## src/rtl/median_result_writer_if.sv

```systemverilog
// rtl/median_result_writer_if.sv - handshake bundle between the control unit, the writer and frame memory
//
// Purpose: groups the done/pixIn capture strobe and the wrEn/wrReady write
// handshake of the median result writer into one port.
// master: the writer block (samples done/pixIn/wrReady, drives the rest).
// slave : the environment (control unit + frame memory).
//   done      - one-cycle strobe, pixIn holds a valid median
//   pixIn     - median pixel
//   wrEn      - write request to frame memory
//   wrAddr    - raster write address
//   wrData    - pixel being written
//   wrReady   - memory accepts the write this cycle
//   frameDone - one-cycle pulse after the last pixel of a frame
//   overflow  - sticky pixel-dropped flag
//   busy      - FIFO non-empty or frame partially written
interface median_result_writer_if #(
  parameter int DATA_W = 8,
  parameter int ADDR_W = 19
);
  logic              done;
  logic [DATA_W-1:0] pixIn;
  logic              wrEn;
  logic [ADDR_W-1:0] wrAddr;
  logic [DATA_W-1:0] wrData;
  logic              wrReady;
  logic              frameDone;
  logic              overflow;
  logic              busy;

  modport master (
    input  done, pixIn, wrReady,
    output wrEn, wrAddr, wrData, frameDone, overflow, busy
  );

  modport slave (
    output done, pixIn, wrReady,
    input  wrEn, wrAddr, wrData, frameDone, overflow, busy
  );
endinterface

```

## src/rtl/median_result_writer.sv

```systemverilog
// rtl/median_result_writer.sv - median filter write-back stage: pixel FIFO plus raster frame writer
//
// Purpose: captures one median pixel per done strobe into a DEPTH-entry FIFO
// and streams the pixels to frame memory at row*LENGTH+col addresses.
// Ports:
//   clk - system clock, rising edge
//   rst - asynchronous active-high reset
//   bus - median_result_writer_if.master (done/pixIn in, write handshake out,
//         frameDone/overflow/busy status)
module median_result_writer #(
  parameter int LENGTH = 640,
  parameter int WIDTH  = 480,
  parameter int DATA_W = 8,
  parameter int DEPTH  = 4,
  parameter int ADDR_W = 19
) (
  input  logic                   clk,
  input  logic                   rst,
  median_result_writer_if.master bus
);
  localparam int PTR_W = $clog2(DEPTH);
  localparam int CNT_W = PTR_W + 1;
  localparam int COL_W = (LENGTH > 1) ? $clog2(LENGTH) : 1;
  localparam int ROW_W = (WIDTH > 1) ? $clog2(WIDTH) : 1;

  typedef enum logic [1:0] {
    IDLE      = 2'd0,
    WRITE     = 2'd1,
    FRAME_END = 2'd2
  } state_t;

  state_t            state_q, state_d;
  logic [DATA_W-1:0] mem_q [DEPTH];
  logic [PTR_W-1:0]  wr_ptr_q, rd_ptr_q;
  logic [CNT_W-1:0]  count_q, count_d;
  logic [COL_W-1:0]  col_q, col_d;
  logic [ROW_W-1:0]  row_q, row_d;
  logic [ADDR_W-1:0] addr_q, addr_d;
  logic              overflow_q;
  logic              busy_q, busy_d;
  logic              push, pop, last_col, last_row;

  // A pop frees a slot in the same cycle, so a full FIFO still accepts a push.
  assign pop      = (state_q == WRITE) && bus.wrReady;
  assign push     = bus.done && ((count_q < CNT_W'(DEPTH)) || pop);
  assign last_col = (col_q == COL_W'(LENGTH - 1));
  assign last_row = (row_q == ROW_W'(WIDTH - 1));

  always_comb begin
    count_d = count_q;
    if (push && !pop) begin
      count_d = count_q + CNT_W'(1);
    end else if (pop && !push) begin
      count_d = count_q - CNT_W'(1);
    end
  end

  // Raster position: address advances by one per transfer instead of row*LENGTH+col.
  always_comb begin
    col_d  = col_q;
    row_d  = row_q;
    addr_d = addr_q;
    if (pop) begin
      if (last_col) begin
        col_d = '0;
        if (last_row) begin
          row_d  = '0;
          addr_d = '0;
        end else begin
          row_d  = row_q + ROW_W'(1);
          addr_d = addr_q + ADDR_W'(1);
        end
      end else begin
        col_d  = col_q + COL_W'(1);
        addr_d = addr_q + ADDR_W'(1);
      end
    end
  end

  always_comb begin
    busy_d = (count_d != '0) || (col_d != '0) || (row_d != '0);
  end

  // IDLE/FRAME_END look at the registered count, so a freshly pushed pixel
  // is presented one cycle after it is captured.
  always_comb begin
    state_d = state_q;
    case (state_q)
      IDLE: begin
        if (count_q != '0) state_d = WRITE;
      end
      WRITE: begin
        if (pop && last_col && last_row) begin
          state_d = FRAME_END;
        end else if (pop && !push && (count_q == CNT_W'(1))) begin
          state_d = IDLE;
        end
      end
      FRAME_END: begin
        state_d = (count_q != '0) ? WRITE : IDLE;
      end
      default: state_d = IDLE;
    endcase
  end

  always_ff @(posedge clk or posedge rst) begin
    if (rst) begin
      state_q    <= IDLE;
      wr_ptr_q   <= '0;
      rd_ptr_q   <= '0;
      count_q    <= '0;
      col_q      <= '0;
      row_q      <= '0;
      addr_q     <= '0;
      overflow_q <= 1'b0;
      busy_q     <= 1'b0;
      for (int i = 0; i < DEPTH; i++) begin
        mem_q[i] <= '0;
      end
    end else begin
      state_q <= state_d;
      count_q <= count_d;
      col_q   <= col_d;
      row_q   <= row_d;
      addr_q  <= addr_d;
      busy_q  <= busy_d;
      if (push) begin
        mem_q[wr_ptr_q] <= bus.pixIn;
        wr_ptr_q        <= wr_ptr_q + PTR_W'(1);
      end
      if (pop) begin
        rd_ptr_q <= rd_ptr_q + PTR_W'(1);
      end
      if (bus.done && !push) begin
        overflow_q <= 1'b1;
      end
    end
  end

  assign bus.wrEn      = (state_q == WRITE);
  assign bus.wrAddr    = addr_q;
  assign bus.wrData    = mem_q[rd_ptr_q];
  assign bus.frameDone = (state_q == FRAME_END);
  assign bus.overflow  = overflow_q;
  assign bus.busy      = busy_q;
endmodule

```

## src/flat_wrapper.sv

```systemverilog
// flat-port wrapper written by rule: the top's interface ports become plain ports
module median_result_writer_flat 
#(
  parameter int LENGTH = 640,
  parameter int WIDTH  = 480,
  parameter int DATA_W = 8,
  parameter int DEPTH  = 4,
  parameter int ADDR_W = 19
)
  (clk, rst, bus_done, bus_pixIn, bus_wrReady, bus_wrEn, bus_wrAddr, bus_wrData, bus_frameDone, bus_overflow, bus_busy);
  median_result_writer_if #(.DATA_W(DATA_W), .ADDR_W(ADDR_W)) bus_i ();
  input  logic clk;
  input  logic rst;
  input wire logic [$bits(bus_i.done)-1:0] bus_done;
  input wire logic [$bits(bus_i.pixIn)-1:0] bus_pixIn;
  input wire logic [$bits(bus_i.wrReady)-1:0] bus_wrReady;
  output wire logic [$bits(bus_i.wrEn)-1:0] bus_wrEn;
  output wire logic [$bits(bus_i.wrAddr)-1:0] bus_wrAddr;
  output wire logic [$bits(bus_i.wrData)-1:0] bus_wrData;
  output wire logic [$bits(bus_i.frameDone)-1:0] bus_frameDone;
  output wire logic [$bits(bus_i.overflow)-1:0] bus_overflow;
  output wire logic [$bits(bus_i.busy)-1:0] bus_busy;
  assign bus_i.done = bus_done;
  assign bus_i.pixIn = bus_pixIn;
  assign bus_i.wrReady = bus_wrReady;
  assign bus_wrEn = bus_i.wrEn;
  assign bus_wrAddr = bus_i.wrAddr;
  assign bus_wrData = bus_i.wrData;
  assign bus_frameDone = bus_i.frameDone;
  assign bus_overflow = bus_i.overflow;
  assign bus_busy = bus_i.busy;
  median_result_writer #(.LENGTH(LENGTH), .WIDTH(WIDTH), .DATA_W(DATA_W), .DEPTH(DEPTH), .ADDR_W(ADDR_W)) u_core (.clk(clk), .rst(rst), .bus(bus_i));
endmodule
```

## config.mk

```make
export PLATFORM = asap7
export DESIGN_NAME = median_result_writer_flat
export DESIGN_NICKNAME = d
export VERILOG_FILES = /design/src/rtl/median_result_writer_if.sv /design/src/rtl/median_result_writer.sv /design/src/flat_wrapper.sv
export SDC_FILE = /design/constraint.sdc
export NUM_CORES = 1
export LEC_CHECK = 0
export BUFFER_PORTS_ARGS = -buffer_cell BUFx2_ASAP7_75t_R
export CAP_MARGIN = 20
export CORE_MARGIN = 2.5
export CORE_UTILIZATION = 45
export CORNER = WC
export CTS_CLUSTER_SIZE = 40
export DETAILED_ROUTE_END_ITERATION = 8
export PLACE_DENSITY_LB_ADDON = 0.1
export SLEW_MARGIN = 40
export SYNTH_ARGS = -nofsm -noshare
export SYNTH_HDL_FRONTEND = slang
export SYNTH_SLANG_ARGS = --single-unit
export TNS_END_PERCENT = 30
```

## constraint.sdc

```tcl
# times in ps, capacitances in fF
create_clock -name clk -period 710 [get_ports clk]
set_clock_uncertainty 15 [all_clocks]
set_input_delay 35.5 -clock clk [delete_from_list [all_inputs] [get_ports clk]]
set_output_delay 35.5 -clock clk [all_outputs]
set_load 1 [all_outputs]
```

# --- Word level (Yosys, flattened, before mapping) ---
# Index checks and enable logic that the tools add are counted.
word_totals:
  memories: 0
  elab_cells: 73
  rom_bits: 0
  input_bits: 12
  ramBits: 0
  latch_bits: 0
  register_bits: 81
op_classes:
  div: 0
  eq_ne: 7
  reduce_logical: 20
  order_cmp: 4
  bitwise: 2
  mux: 20
  addsub: 7
  mul: 0
  shift: 0
op_table:
  columns: ["op", "count"]
  rows:
  - ["2-to-1 mux 19 bit", 2]
  - ["bitwise mux 32 bit", 1]
  - ["2-to-1 mux 9 bit", 3]
  - ["2-to-1 mux 8 bit", 3]
  - ["2-to-1 mux 10 bit", 2]
  - ["adder 19 x 1 -> 19 bit (second input constant)", 1]
  - ["binary-select mux 8 bit (select 2 bit)", 1]
  - ["demux 8 bit (select 2 bit)", 1]
  - ["adder 10 x 1 -> 10 bit (second input constant)", 1]
  - ["== test 10 bit (second input constant)", 1]
  - ["nonzero test 10 bit", 1]
  - ["adder 9 x 1 -> 9 bit (second input constant)", 1]
  - ["== test 9 bit (second input constant)", 1]
  - ["logical AND 1 bit", 9]
  - ["nonzero test 9 bit", 1]
  - [">= comparator 3 bit (second input constant)", 2]
  - ["2-to-1 mux 2 bit", 3]
  - ["2-to-1 mux 3 bit", 2]
  - ["NOT 2 -> 3 bit", 2]
  - ["case mux 2 bit (3 select lines)", 1]
  - ["nonzero test 3 bit", 2]
  - ["adder 2 x 1 -> 2 bit (second input constant)", 2]
  - ["adder 3 x 1 -> 3 bit (second input constant)", 1]
  - ["== test 3 x 1 -> 1 bit (second input constant)", 1]
  - ["12 further kinds", 15]

# --- Logic depth before layout (Yosys ltp) ---
# Gate-level depths: netlist of run 1.
logic_depth:
  ltp_word: 11
  mapped_depth: 9

# --- Worst setup path before layout of run 1 ---
# No wires, ideal clock.
synth_timing:
  path_kind: "register -> register"
  start: "reg u_core.col_q[5]"
  end: "reg u_core.busy_q (netlist: u_core.bus.busy)"
  path_slack_ps: 162.6
  required_time_ps: 680.6
  arrival_time_ps: 517.9
  path_buffers: 0
  setup_ps: 14.4
  stages_incl_launch_ff: 7
  cell_sequence: "DFFASRHQNx1 OR4x1 OR3x1 OR5x1 XOR2x2 OR5x1 OR5x1"
synth_via:
  elab_cells_between_ends: 10
  cone_classes: "1 x add/sub; 1 x eq/ne; 4 x mux; 4 x reduce/logical"
synth_lines:
  columns: ["element", "line", "rtl"]
  rows:
  - ["from (decl)", "median_result_writer.sv:36", "logic [COL_W-1:0] col_q, col_d;"]
  - ["from (signal assigned)", "median_result_writer.sv:123", "col_q <= col_d;"]
  - ["== test 10 bit", "median_result_writer.sv:46", "assign last_col = (col_q == COL_W'(LENGTH - 1));"]
  - ["2-to-1 mux 9 bit", "median_result_writer.sv:64", "if (last_col) begin"]
  - ["2-to-1 mux 9 bit", "median_result_writer.sv:63", "if (pop) begin"]
  - ["net u_core.row_d[3]", "median_result_writer.sv:37", "logic [ROW_W-1:0] row_q, row_d;"]
  - ["nonzero test 9 bit", "median_result_writer.sv:81", "busy_d = (count_d != '0) || (col_d != '0) || (row_d != '0);"]
  - ["logical OR 1 bit", "median_result_writer.sv:81", null]
  - ["net u_core.busy_d", "median_result_writer.sv:40", "logic busy_q, busy_d;"]
  - ["to (signal assigned)", "median_result_writer.sv:126", "busy_q <= busy_d;"]
  - ["to (decl)", "median_result_writer.sv:40", null]
# The timed path passes the listed nets, and every way through them passes these cells.
# A chain may end at the register's enable or synchronous reset.

# --- Worst setup path after layout of run 1 ---
layout_timing:
  start: "reg u_core.col_q[0]"
  end: "reg u_core.busy_q (netlist: u_core.bus.busy)"
layout_via:
  elab_chain_len: 6
  elab_cells_between_ends: 10
  cone_classes: "1 x add/sub; 1 x eq/ne; 4 x mux; 4 x reduce/logical"
layout_lines:
  columns: ["element", "line"]
  rows:
  - ["adder 10 x 1 -> 10 bit / == test 10 bit (equally long branches)", "median_result_writer.sv:74, median_result_writer.sv:46"]
  - ["2-to-1 mux 10 bit", "median_result_writer.sv:64"]
  - ["2-to-1 mux 10 bit", "median_result_writer.sv:63"]
  - ["nonzero test 10 bit", "median_result_writer.sv:81"]
  - ["logical OR 1 bit", "median_result_writer.sv:81"]
  - ["logical OR 1 bit *", "median_result_writer.sv:81"]
  - ["net u_core.busy_d", "median_result_writer.sv:40"]
# Mark *: on every way through the listed nets, which the timed path passes. The rest lies on a longest branch.

==> metrics.cfg, run 1 <==
[placed_design]
place_congestion = 0.5287
portBuffers = 42
placedCellCount = 623
dp_hpwl_um = 884.1

[route]
routed_wl_um = 1236
wl_m3_um = 616
drc = 0
detail-route-antenna-nets = 0
first_pass_iters = 3
drt_iter0_drc = 103
wire_per_inst_um = 1.864
drt-m2-wl_um = 477
dr_total_vias = 4314
vias_per_cell = 6.507
wl_m4_um = 99

[power_and_ir_drop]
p_leak_uw = 0.6634
power_density_nw_per_um2 = 6088
vdd_drop_max_v = 0.002144

[clock_tree]
h-tree-depth = 3
ctsResizeCount = 0
clkTransAtPathRegs_ps = 39
postCtsSetupBuffers = 0
cts_max_path_buffers = 2
cts_tree = done
cts_root_buf = BUFx4
clk_latency_ps = 94
numCtsBuffers = 9
cts_sinks = 81

[global_routing]
grt_first_pass_wirelength_um = 1953
grt_pass1_vias = 3921
track_usage = 0.05323
grt_max_degree = 50
grt-ovfl-total = 0

[floorplan]
dieArea_um2 = 280.9
start_util = 0.4684
rows = 42
pin_count = 43
core_um2 = 132.9
dieWidth_um = 16.76
die_h_um = 16.76

[timing]
fin_crit_ps = 615.7
max_freq_mhz = 1624
drv_slew = 0
worst_slew_pin_slew_ps = 172.1
slew_headroom = 0.4623
final_hold_viol_count = 0
setup_violations = 0
rsz0062_at_grt = no
tns_ps = 0
fin_crit_sh = 0.8672

[layout]
final_nets = 586
area_growth_pct = 20.31
drive_above_1_share = 0.3333
layoutNonFillerInstCount = 663
fillers = 731
multi_input_area_um2 = 27.76
regArea_um2 = 30.71
antenna_cells = 0

[synth]
ys_types = 26
ys_warn_count = 1
synth_ff_type = DFFASRHQNx1
ys_ff_latch = 81
synthXorXnorAreaFrac = 0.06184
synth_top_cell_by_area = DFFASRHQNx1
synth_area_per_cell_um2 = 0.1465
synth-compound-area-share = 0.1743
yosysMostFrequentCell = DFFASRHQNx1
synthCells = 425
yosys.area_share.simple = 0.2099
synth_comb_area_leader = simple AND/OR/NAND/NOR gates
ys_top_cells_by_area = DFFASRHQNx1 (49%), OA21x2 (6.2%), NAND2x1 (5.6%)
netlist.area_leader.share = 0.4933
syn_area_um2 = 62.24
synthArstFlopShare = 1.000
yosysSeqAreaShare = 0.4933
synth.top_cells.by_count = DFFASRHQNx1 (81), INVx1 (57), NAND2x1 (40)
synth-adder-area-share = 0

[worst_setup_path]
critPathLaunchType = register
cp_max_fo = 10
worstReg2RegStart = u_core.col_q[0]
endpoint = u_core.bus.busy
reg2reg_slack_ps = 94
worstSetupEndpointType = register
worstPathRequired_ps = 781
critPathKind = register to register
crit_arrival_ps = 687
critPathLaunch = u_core.col_q[0]
reg2reg_depth = 7
regToRegEndpoint = u_core.bus.busy

[min_path]
hp-class = primary input to register

[job]
maxCapViolations = 0

[run_status]
status = complete, no violations

power breakdown:
group / leakage (uW) / internal [uW] / switching [uW] / total (uW)
combinational: 0.426 / 111 / 80.2 / 192
sequential: 0.204 / 155 / 36.8 / 192
clock: 0.0329 / 35.1 / 36.8 / 71.9
total: 0.663 / 301 / 154 / 456
state kept, by name (all words and copies together), names as in the netlist:
signal	flops
u_core.bus.busy	1
u_core.state_q	2
u_core.col_q	10
u_core.mem_q	32
u_core.rd_ptr_q	2
u_core.count_q	3
u_core.row_q	9
u_core.wr_ptr_q	2
u_core.bus.overflow	1
u_core.bus.wrAddr	19
cells in the final DEF, fill, tap and decap left out, types with 6 or more instances in the layout:
master        n
DFFASRHQNx1  81
TIEHIx1      81
BUFx2        67
INVx1        56
NAND2x1      40
AO21x1       39
OA21x2       38
AND2x2       18
OR4x1        17
OR3x1        16
XNOR2x2      15
AND3x1       13
OA211x2      12
NOR2x1       12
OR5x1        10
OAI21x1       9
XOR2x2        9
BUFx4         9
OR2x2         7
BUFx3         6
logic make-up after synthesis:
logic type / after synthesis
AOI/OAI and AO/OA: 105
xor gates and xnor gates: 24
buffers and inverters: 74
DFF: 81
other: 1
and+or+nand+nor: 140
critical path: stages, from the launching register on:
cell,delay (ps)
DFFASRHQNx1,123
OR3x1,66
OR4x1,104
BUFx2,60
OR4x1,60
AND2x2,33
OR5x1,71
OR5x1,75
metrics by stage:
stage | setup WS, ps | hold slack (ps) | area, um^2 | util | power (uW)
final | 94.29 | 14.82 | 74.88 | 0.5635 | 455.9
after global placement | 110.9 | 69.09 | 70.44 | 0.5301 | 382.5
after floorplan | 162.6 | 35.35 | 65.74 | - | 349.0
after CTS | 93.47 | 11.31 | 74.15 | 0.5580 | 458.6
after detailed placement | 98.95 | 69.03 | 70.80 | 0.5328 | 386.0
after global routing | 80.94 | 9.439 | 74.88 | 0.5635 | 475.1
timing repair:
item | 4_1_cts | 5_1_grt
endpoints found under the hold margin | 81 | 4
setup endpoints to repair | 0 | 0
hold buffers | 20 | 2
routing by layer:
metal	global-route usage	vias up	share of wire
M1	-	1647	-
M2	0.1138	2457	0.39
M3	0.1074	173	0.50
M4	0.01944	37	0.080
M5	0.01858	0	0.034
M6	0	0	0
M7	0	-	0
layout make-up:
type | count | area share
tie | 81 | 0.04731
inverter | 57 | 0.03388
sequential | 81 | 0.4100
clock inverter | 3 | 0.003310
tap | 84 | 0.03271
timing repair buffer | 75 | 0.08002
multi-input combinational | 269 | 0.3707
clock buffer | 13 | 0.02200
worst min path at each step:
stage                       from                to  depth (start not counted)
global placement    bus_pixIn[7]  u_core.mem_q[23]                          2
detailed placement  bus_pixIn[7]  u_core.mem_q[23]                          2
global route        bus_pixIn[4]   u_core.mem_q[4]                          4
CTS                          rst  u_core.mem_q[13]                          4
finish              bus_pixIn[0]   u_core.mem_q[0]                          4
floorplan           bus_pixIn[0]   u_core.mem_q[0]                          1
(Power assumes the default switching activity.)
==> inputs of run 2 (changes only) <==
ABC_AREA = 1   (was not set)
REMOVE_ABC_BUFFERS = 1   (was not set)
==> run 2 against run 1 <==
Effect of this change: worst hold slack worse by 4.7 ps; via count up 6.9%; critical path depth up 4; critical endpoint unchanged.
==> metrics.cfg, run 2 <==
[synth]
yosysMostFrequentCell = DFFASRHQNx1  ; unchanged
synth_top_cell_by_area = DFFASRHQNx1  ; unchanged
yosysSeqAreaShare = 0.4483  ; was 0.4933
synthArstFlopShare = 1.000  ; unchanged
synth_ff_type = DFFASRHQNx1  ; unchanged
ys_warn_count = 1  ; unchanged
synthCells = 490  ; was 425
synth.top_cells.by_count = DFFASRHQNx1 (81), INVx1 (65), NOR2x1 (65)  ; was DFFASRHQNx1 (81), INVx1 (57), NAND2x1 (40)
ys_top_cells_by_area = DFFASRHQNx1 (45%), NOR2x1 (8.3%), NAND2x1 (7.9%)  ; was DFFASRHQNx1 (49%), OA21x2 (6.2%), NAND2x1 (5.6%)
netlist.area_leader.share = 0.4483  ; was 0.4933
synth_area_per_cell_um2 = 0.1398  ; was 0.1465 um^2
ys_ff_latch = 81  ; unchanged
syn_area_um2 = 68.50  ; was 62.24 um^2
ys_types = 34  ; was 26

[power_and_ir_drop]
p_int_uw = 290.5  ; was 301.5 uW
p_leak_uw = 0.7571  ; was 0.6634 uW
power_density_nw_per_um2 = 5833  ; was 6088 nW/um^2
switching_share = 0.3860  ; was 0.3373
power_frac_comb = 0.466  ; was 0.421
clkPwrFrac = 0.130  ; was 0.158
seqPwrFrac = 0.405  ; was 0.421
vdd_drop_max_v = 0.001452  ; was 0.002144 V
p_sw_uw = 183.1  ; was 153.8 uW

[global_routing]
track_usage = 0.05388  ; was 0.05323
grt_first_pass_wirelength_um = 2130  ; was 1953 um
gr-usage-m4 = 0.02034  ; was 0.01944
grt_max_degree = 41  ; was 50
grt-ovfl-total = 0  ; unchanged
grt_util_m3 = 0.1056  ; was 0.1074
grt_use_m2 = 0.1211  ; was 0.1138
grt_busiest_layer = M2  ; unchanged
grt_pass1_vias = 4315  ; was 3921

[worst_setup_path]
crit_family = simple AND/OR/NAND/NOR gates  ; unchanged
worst-path-buf-inv = 2  ; was 1
slowest_delay_ps = 134  ; was 123 ps
crit_arrival_ps = 618  ; was 687 ps
cpMostUsedCell = NOR2x1
worstSetupEndpointType = register  ; unchanged
critPathKind = register to register  ; unchanged
cpMaxStageDelayCell = DFFASRHQNx1  ; unchanged
cp.depth = 11  ; was 7
critPathLaunchType = register  ; unchanged
cp_max_fo = 15  ; was 10
reg2reg_depth = 11  ; was 7
reg2reg_slack_ps = 139  ; was 94 ps
worstPathRequired_ps = 757  ; was 781 ps
crit_chain = INVx3 -> NAND3x2 -> BUFx2 -> NAND2x1 -> OAI21x1 -> NOR2x1 -> NAND2x1 -> NOR2x1 -> NAND3x1 -> NOR2x1 -> NAND3x1  ; was OR3x1 -> OR4x1 -> BUFx2 -> OR4x1 -> AND2x2 -> OR5x1 -> OR5x1

[route]
vias_per_cell = 6.268  ; was 6.507
wire_per_inst_um = 1.768  ; was 1.864 um
drt_iter0_drc = 106  ; was 103
routed_wl_um = 1301  ; was 1236 um
dr_total_vias = 4613  ; was 4314
detail-route-antenna-nets = 0  ; unchanged
first_pass_iters = 4  ; was 3
drc = 0  ; unchanged

[layout]
area_growth_pct = 18.71  ; was 20.31%
antenna_cells = 0  ; unchanged
final_nets = 657  ; was 586
fin_util = 0.5584  ; was 0.5635
layoutNonFillerInstCount = 736  ; was 663
drive_above_1_share = 0.2469  ; was 0.3333
largest_register_ffs = 32  ; unchanged
regMostFlops = u_core.mem_q  ; unchanged
most-common-layout-cells = DFFASRHQNx1 (81), TIEHIx1 (81), BUFx2 (67), NOR2x1 (65), INVx1 (63)  ; was DFFASRHQNx1 (81), TIEHIx1 (81), BUFx2 (67), INVx1 (56), NAND2x1 (40)

[timing]
worst_slew_pin_slew_ps = 159.6  ; was 172.1 ps
rsz0062_at_grt = no  ; unchanged
tns_ps = 0  ; unchanged
fin_crit_ps = 571.3  ; was 615.7 ps
setup_violations = 0  ; unchanged
final_hold_viol_count = 0  ; unchanged
finalWorstSetupSlack_ps = 138.7  ; was 94.29 ps
drv_slew = 0  ; unchanged
max_freq_mhz = 1750  ; was 1624 MHz
fin_crit_sh = 0.8047  ; was 0.8672
fin_hold_ws_ps = 10.15  ; was 14.82 ps
slew_headroom = 0.5014  ; was 0.4623

[clock_tree]
h-tree-depth = 3  ; unchanged
cts_root_buf = BUFx4  ; unchanged
cts_max_path_buffers = 2  ; unchanged
cts_sinks = 81  ; unchanged
numCtsBuffers = 9  ; unchanged
clkTransAtPathRegs_ps = 37  ; was 39 ps
cts_tree = done  ; unchanged
clk_latency_ps = 94  ; about the same
ctsResizeCount = 0  ; unchanged

[floorplan]
start_util = 0.4704  ; was 0.4684
dieWidth_um = 17.34  ; was 16.76 um
rows = 44  ; was 42
core_um2 = 145.6  ; was 132.9 um^2
dieArea_um2 = 300.6  ; was 280.9 um^2
pin_count = 43  ; unchanged
die_h_um = 17.34  ; was 16.76 um

[placed_design]
place_congestion = 0.5437  ; was 0.5287
portBuffers = 42  ; unchanged
dp_hpwl_um = 971.8  ; was 884.1 um
place_ws_ps = 142.6  ; was 98.95 ps
placedCellCount = 698  ; was 623

[min_path]
hp-class = primary input to asynchronous set/reset pin  ; was primary input to register

[job]
maxCapViolations = 0  ; unchanged

[run_status]
status = complete, no violations  ; unchanged

run 2: changes by cell type after synthesis, moves of 9 or more:
cell,previous run,this run
AO21x1,39,55
AOI21x1,2,12
BUFx2,17,8
NAND2x1,40,62
NOR2x1,12,65
OA211x2,12,0
OA21x2,38,25
OAI21x1,9,20
OR4x1,17,7
OR5x1,10,0
XNOR2x2,15,1
run 2: worst paths after layout:
path | start | end
min in group clk | bus_pixIn[6] | u_core.mem_q[22]
worst min register to register | u_core.bus.wrAddr[17] | u_core.bus.wrAddr[17]
worst max register to register | u_core.state_q[0] | u_core.bus.busy
max in group asynchronous | rst | u_core.mem_q[4]
worst min-delay path | rst | u_core.row_q[8]
worst max-delay path | u_core.state_q[0] | u_core.bus.busy
run 2: logic make-up (layout without fill, tap and decap cells):
| logic type | after synthesis | after routing | share of synthesized area |
|---|---|---|---|
| AOI/OAI and AO/OA | 118 | 118 | 0.1760 |
| DFF | 81 | 81 | 0.4483 |
| xor gates and xnor gates | 10 | 10 | 0.02341 |
| buffers and inverters | 82 | 160 | 0.06152 |
| and+or+nand+nor | 198 | 198 | 0.2901 |
| other | 1 | 81 | 0.0006386 |
run 2: worst register-to-register path, stage delays in order, from the launching register on:
cell and delay [ps]:
DFFASRHQNx1 134, INVx3 39, NAND3x2 57, BUFx2 98
NAND2x1 33, OAI21x1 22, NOR2x1 26, NAND2x1 25
NOR2x1 21, NAND3x1 28, NOR2x1 23, NAND3x1 20
run 2: stage by stage:
stage	total power (uW)	area [um^2]
after floorplan	366.8	70.92
after global placement	410.1	76.88
after detailed placement	414.5	77.78
after CTS	477.5	80.79
after global routing	496.1	81.31
final	474.3	81.31
run 2: cell type report:
| class | count | area [um^2] |
|---|---|---|
| tie cells | 81 | 3.543 |
| repair buffers | 77 | 6.313 |
| well taps | 88 | 2.566 |
| clock inverters | 4 | 0.3499 |
| multi-input cells | 326 | 33.53 |
| inverters | 69 | 3.178 |
| fillers | 800 | 64.31 |
| clock buffers | 10 | 1.123 |
| flip-flops and latches | 81 | 30.71 |
run 2: power by group through the flow:
| stage | combinational [uW] | sequential, uW | clock [uW] |
|---|---|---|---|
| finish | 221 | 192 | 61.5 |
| detailed placement | 220 | 195 | 0 |
| CTS | 222 | 192 | 63.2 |
| global route | 234 | 195 | 66.7 |
| floorplan | 174 | 192 | 0 |
| global placement | 216 | 194 | 0 |
run 2: metal layers:
layer / routed length, um / share of wire
M2: 513 / 0.39
M3: 636 / 0.49
M4: 126 / 0.097
M5: 25 / 0.019
M6: 0 / 0
M7: 0 / 0
run 2: timing repair:
action	CTS	global route
endpoints found under the hold margin	75	8
hold buffers	21	1
setup buffers	0	0
==> inputs of run 3 (changes only) <==
clock period = 580 ps   (was 710 ps; I/O delays follow)
==> run 3 against run 2 <==
Effect of this change: worst setup slack worse by 89 ps; fmax rose by 7.8%; global-route usage barely moved; worst hold slack got worse by 5.9 ps; utilization down 0.20 points; clock power is 29% higher; sequential power is 22% higher; die area is the same; via count is 1.3% lower; non-clock buffer count down 3; final cell count is 0.27% lower.
==> metrics.cfg, run 3 (synthesis results as in run 2) <==
[global_routing]
track_usage = 0.05380  ; was 0.05388
grt-ovfl-total = 0  ; unchanged
grt_pass1_vias = 4369  ; was 4315
grt_first_pass_wirelength_um = 2131  ; was 2130 um
grt_max_degree = 50  ; was 41

[worst_setup_path]
crit_chain = INVx2 -> NOR3x2 -> NOR2x1 -> OR3x1 -> NOR2x2 -> NOR2x1 -> AO21x1  ; was INVx3 -> NAND3x2 -> BUFx2 -> NAND2x1 -> OAI21x1 -> NOR2x1 -> NAND2x1 -> NOR2x1 -> NAND3x1 -> NOR2x1 -> NAND3x1
critPathKind = register to register  ; unchanged
regToRegEndpoint = u_core.mem_q[5]  ; was u_core.bus.busy
critPathLaunch = u_core.state_q[1]  ; was u_core.state_q[0]
worstSetupEndpointType = register  ; unchanged
worstPathRequired_ps = 651  ; was 757 ps
crit_arrival_ps = 601  ; was 618 ps
cp_max_fo = 16  ; was 15
slowest_delay_ps = 133  ; was 134 ps
reg2reg_depth = 7  ; was 11
cpMaxStageDelayCell = DFFASRHQNx1  ; unchanged
worstReg2RegStart = u_core.state_q[1]  ; was u_core.state_q[0]
cpMostUsedCell = NOR2x1  ; unchanged
reg2reg_slack_ps = 50  ; was 139 ps
critPathLaunchType = register  ; unchanged

[timing]
final_hold_viol_count = 0  ; unchanged
rsz0062_at_grt = no  ; unchanged
slew_headroom = 0.5472  ; was 0.5014
max_freq_mhz = 1886  ; was 1750 MHz
fin_hold_ws_ps = 4.208  ; was 10.15 ps
drv_slew = 0  ; unchanged
worst_slew_pin_slew_ps = 144.9  ; was 159.6 ps
fin_crit_ps = 530.2  ; was 571.3 ps
fin_crit_sh = 0.9142  ; was 0.8047
setup_violations = 0  ; unchanged
tns_ps = 0  ; unchanged

[route]
vias_per_cell = 6.203  ; was 6.268
drt_iter0_drc = 93  ; was 106
routed_wl_um = 1291  ; was 1301 um
first_pass_iters = 3  ; was 4
drc = 0  ; unchanged
detail-route-antenna-nets = 0  ; unchanged
dr_total_vias = 4553  ; was 4613
wire_per_inst_um = 1.759  ; was 1.768 um

[min_path]
hp-class = primary input to register  ; was primary input to asynchronous set/reset pin
min_to = u_core.mem_q[21]
holdPathStages = 4
hold_path.startpoint = bus_pixIn[5]

[layout]
area_growth_pct = 18.28  ; was 18.71%
most-common-layout-cells = DFFASRHQNx1 (81), TIEHIx1 (81), BUFx2 (70), NOR2x1 (65), INVx1 (63)  ; was DFFASRHQNx1 (81), TIEHIx1 (81), BUFx2 (67), NOR2x1 (65), INVx1 (63)
drive_above_1_share = 0.2446  ; was 0.2469
fin_util = 0.5564  ; was 0.5584
regMostFlops = u_core.mem_q  ; unchanged
largest_register_ffs = 32  ; unchanged
final_nets = 654  ; was 657
antenna_cells = 0  ; unchanged

[floorplan]
start_util = 0.4704  ; unchanged
core_um2 = 145.6  ; unchanged
pin_count = 43  ; unchanged
dieWidth_um = 17.34  ; unchanged
die_h_um = 17.34  ; unchanged
rows = 44  ; unchanged
dieArea_um2 = 300.6  ; unchanged

[power_and_ir_drop]
power_density_nw_per_um2 = 7190  ; was 5833 nW/um^2
p_int_uw = 358.5  ; was 290.5 uW
clkPwrFrac = 0.137  ; was 0.130
p_sw_uw = 223.3  ; was 183.1 uW
switching_share = 0.3834  ; was 0.3860
seqPwrFrac = 0.401  ; was 0.405
p_leak_uw = 0.7493  ; was 0.7571 uW
power_frac_comb = 0.462  ; was 0.466
vdd_drop_max_v = 0.001958  ; was 0.001452 V

[clock_tree]
cts_root_buf = BUFx4  ; unchanged
h-tree-depth = 3  ; unchanged
cts_max_path_buffers = 2  ; unchanged
clk_latency_ps = 95  ; was 94 ps
clkTransAtPathRegs_ps = 39  ; was 37 ps
cts_tree = done  ; unchanged
numCtsBuffers = 9  ; unchanged
cts_sinks = 81  ; unchanged

[run_status]
status = complete, no violations  ; unchanged

[job]
maxCapViolations = 0  ; unchanged

[placed_design]
portBuffers = 42  ; unchanged
place_congestion = 0.5237  ; was 0.5437
dp_hpwl_um = 967  ; was 971.8 um

-- run 3: cell types whose count changed in the layout (fill, tap and decap cells not counted), sizes merged --
| cell | before | now |
|---|---|---|
| BUF | 87 | 85 |
-- run 3: layout make-up --
type | instances | area [um^2]
clock buffer | 11 | 1.298
clock inverter | 4 | 0.3208
fill | 784 | 64.60
inverter | 69 | 3.193
multi-input combinational | 326 | 33.53
sequential | 81 | 30.71
tap | 88 | 2.566
tie | 81 | 3.543
timing repair buffer | 74 | 5.861
-- run 3: layer usage --
metal / vias up / global-route usage / share of wire / routed length, um
M6: 0 / 0 / 0 / 0
M5: 0 / 0.01266 / 0.018 / 23
M7: - / 0 / 0 / 0
M2: 2540 / 0.1235 / 0.41 / 531
M1: 1791 / - / - / -
M4: 34 / 0.02138 / 0.088 / 114
M3: 188 / 0.1042 / 0.48 / 622
-- run 3: per-stage QoR --
step                total power [uW]  worst slack [ps]  cell area [um^2]  std cells
finish                         582.5             49.78             81.02        734
global route                   608.9             28.95             81.02        734
CTS                            586.5             47.79             80.34        730
detailed placement             505.6             52.50             77.19        694
global placement               502.9             54.75             77.17        694
floorplan                      448.8            -32.20             70.92        557
-- run 3: worst max-delay path, delay by kind of cell, from the launching register on --
kind | cells | cell delay, ps
AO/OA/AOI/OAI | 1 | 38
buffers and inverters | 1 | 43
flip-flops | 1 | 133
AND/OR/NAND/NOR | 5 | 287
-- run 3: power by group through the flow --
stage	registers, uW	clock network [uW]	logic, uW
after floorplan	235	0	214
after global placement	236	0	267
after detailed placement	237	0	269
after CTS	234	81.4	272
after global routing	237	85.4	286
final	234	79.6	269
-- run 3: worst max-delay path by stage --
stage | depth (start not counted) | slack (ps) | to
after global routing | 7 | 29 | u_core.mem_q[7]
after floorplan | 8 | -32 | u_core.bus.busy
after CTS | 7 | 48 | u_core.mem_q[7]
final | 7 | 50 | u_core.mem_q[5]
after detailed placement | 7 | 52 | u_core.mem_q[7]
after global placement | 9 | 55 | u_core.bus.busy
-- run 3: what timing repair did --
item	4_1_cts	5_1_grt
resized for setup	0	0
hold endpoints to repair	85	9
hold buffers	21	2
setup buffers	0	0
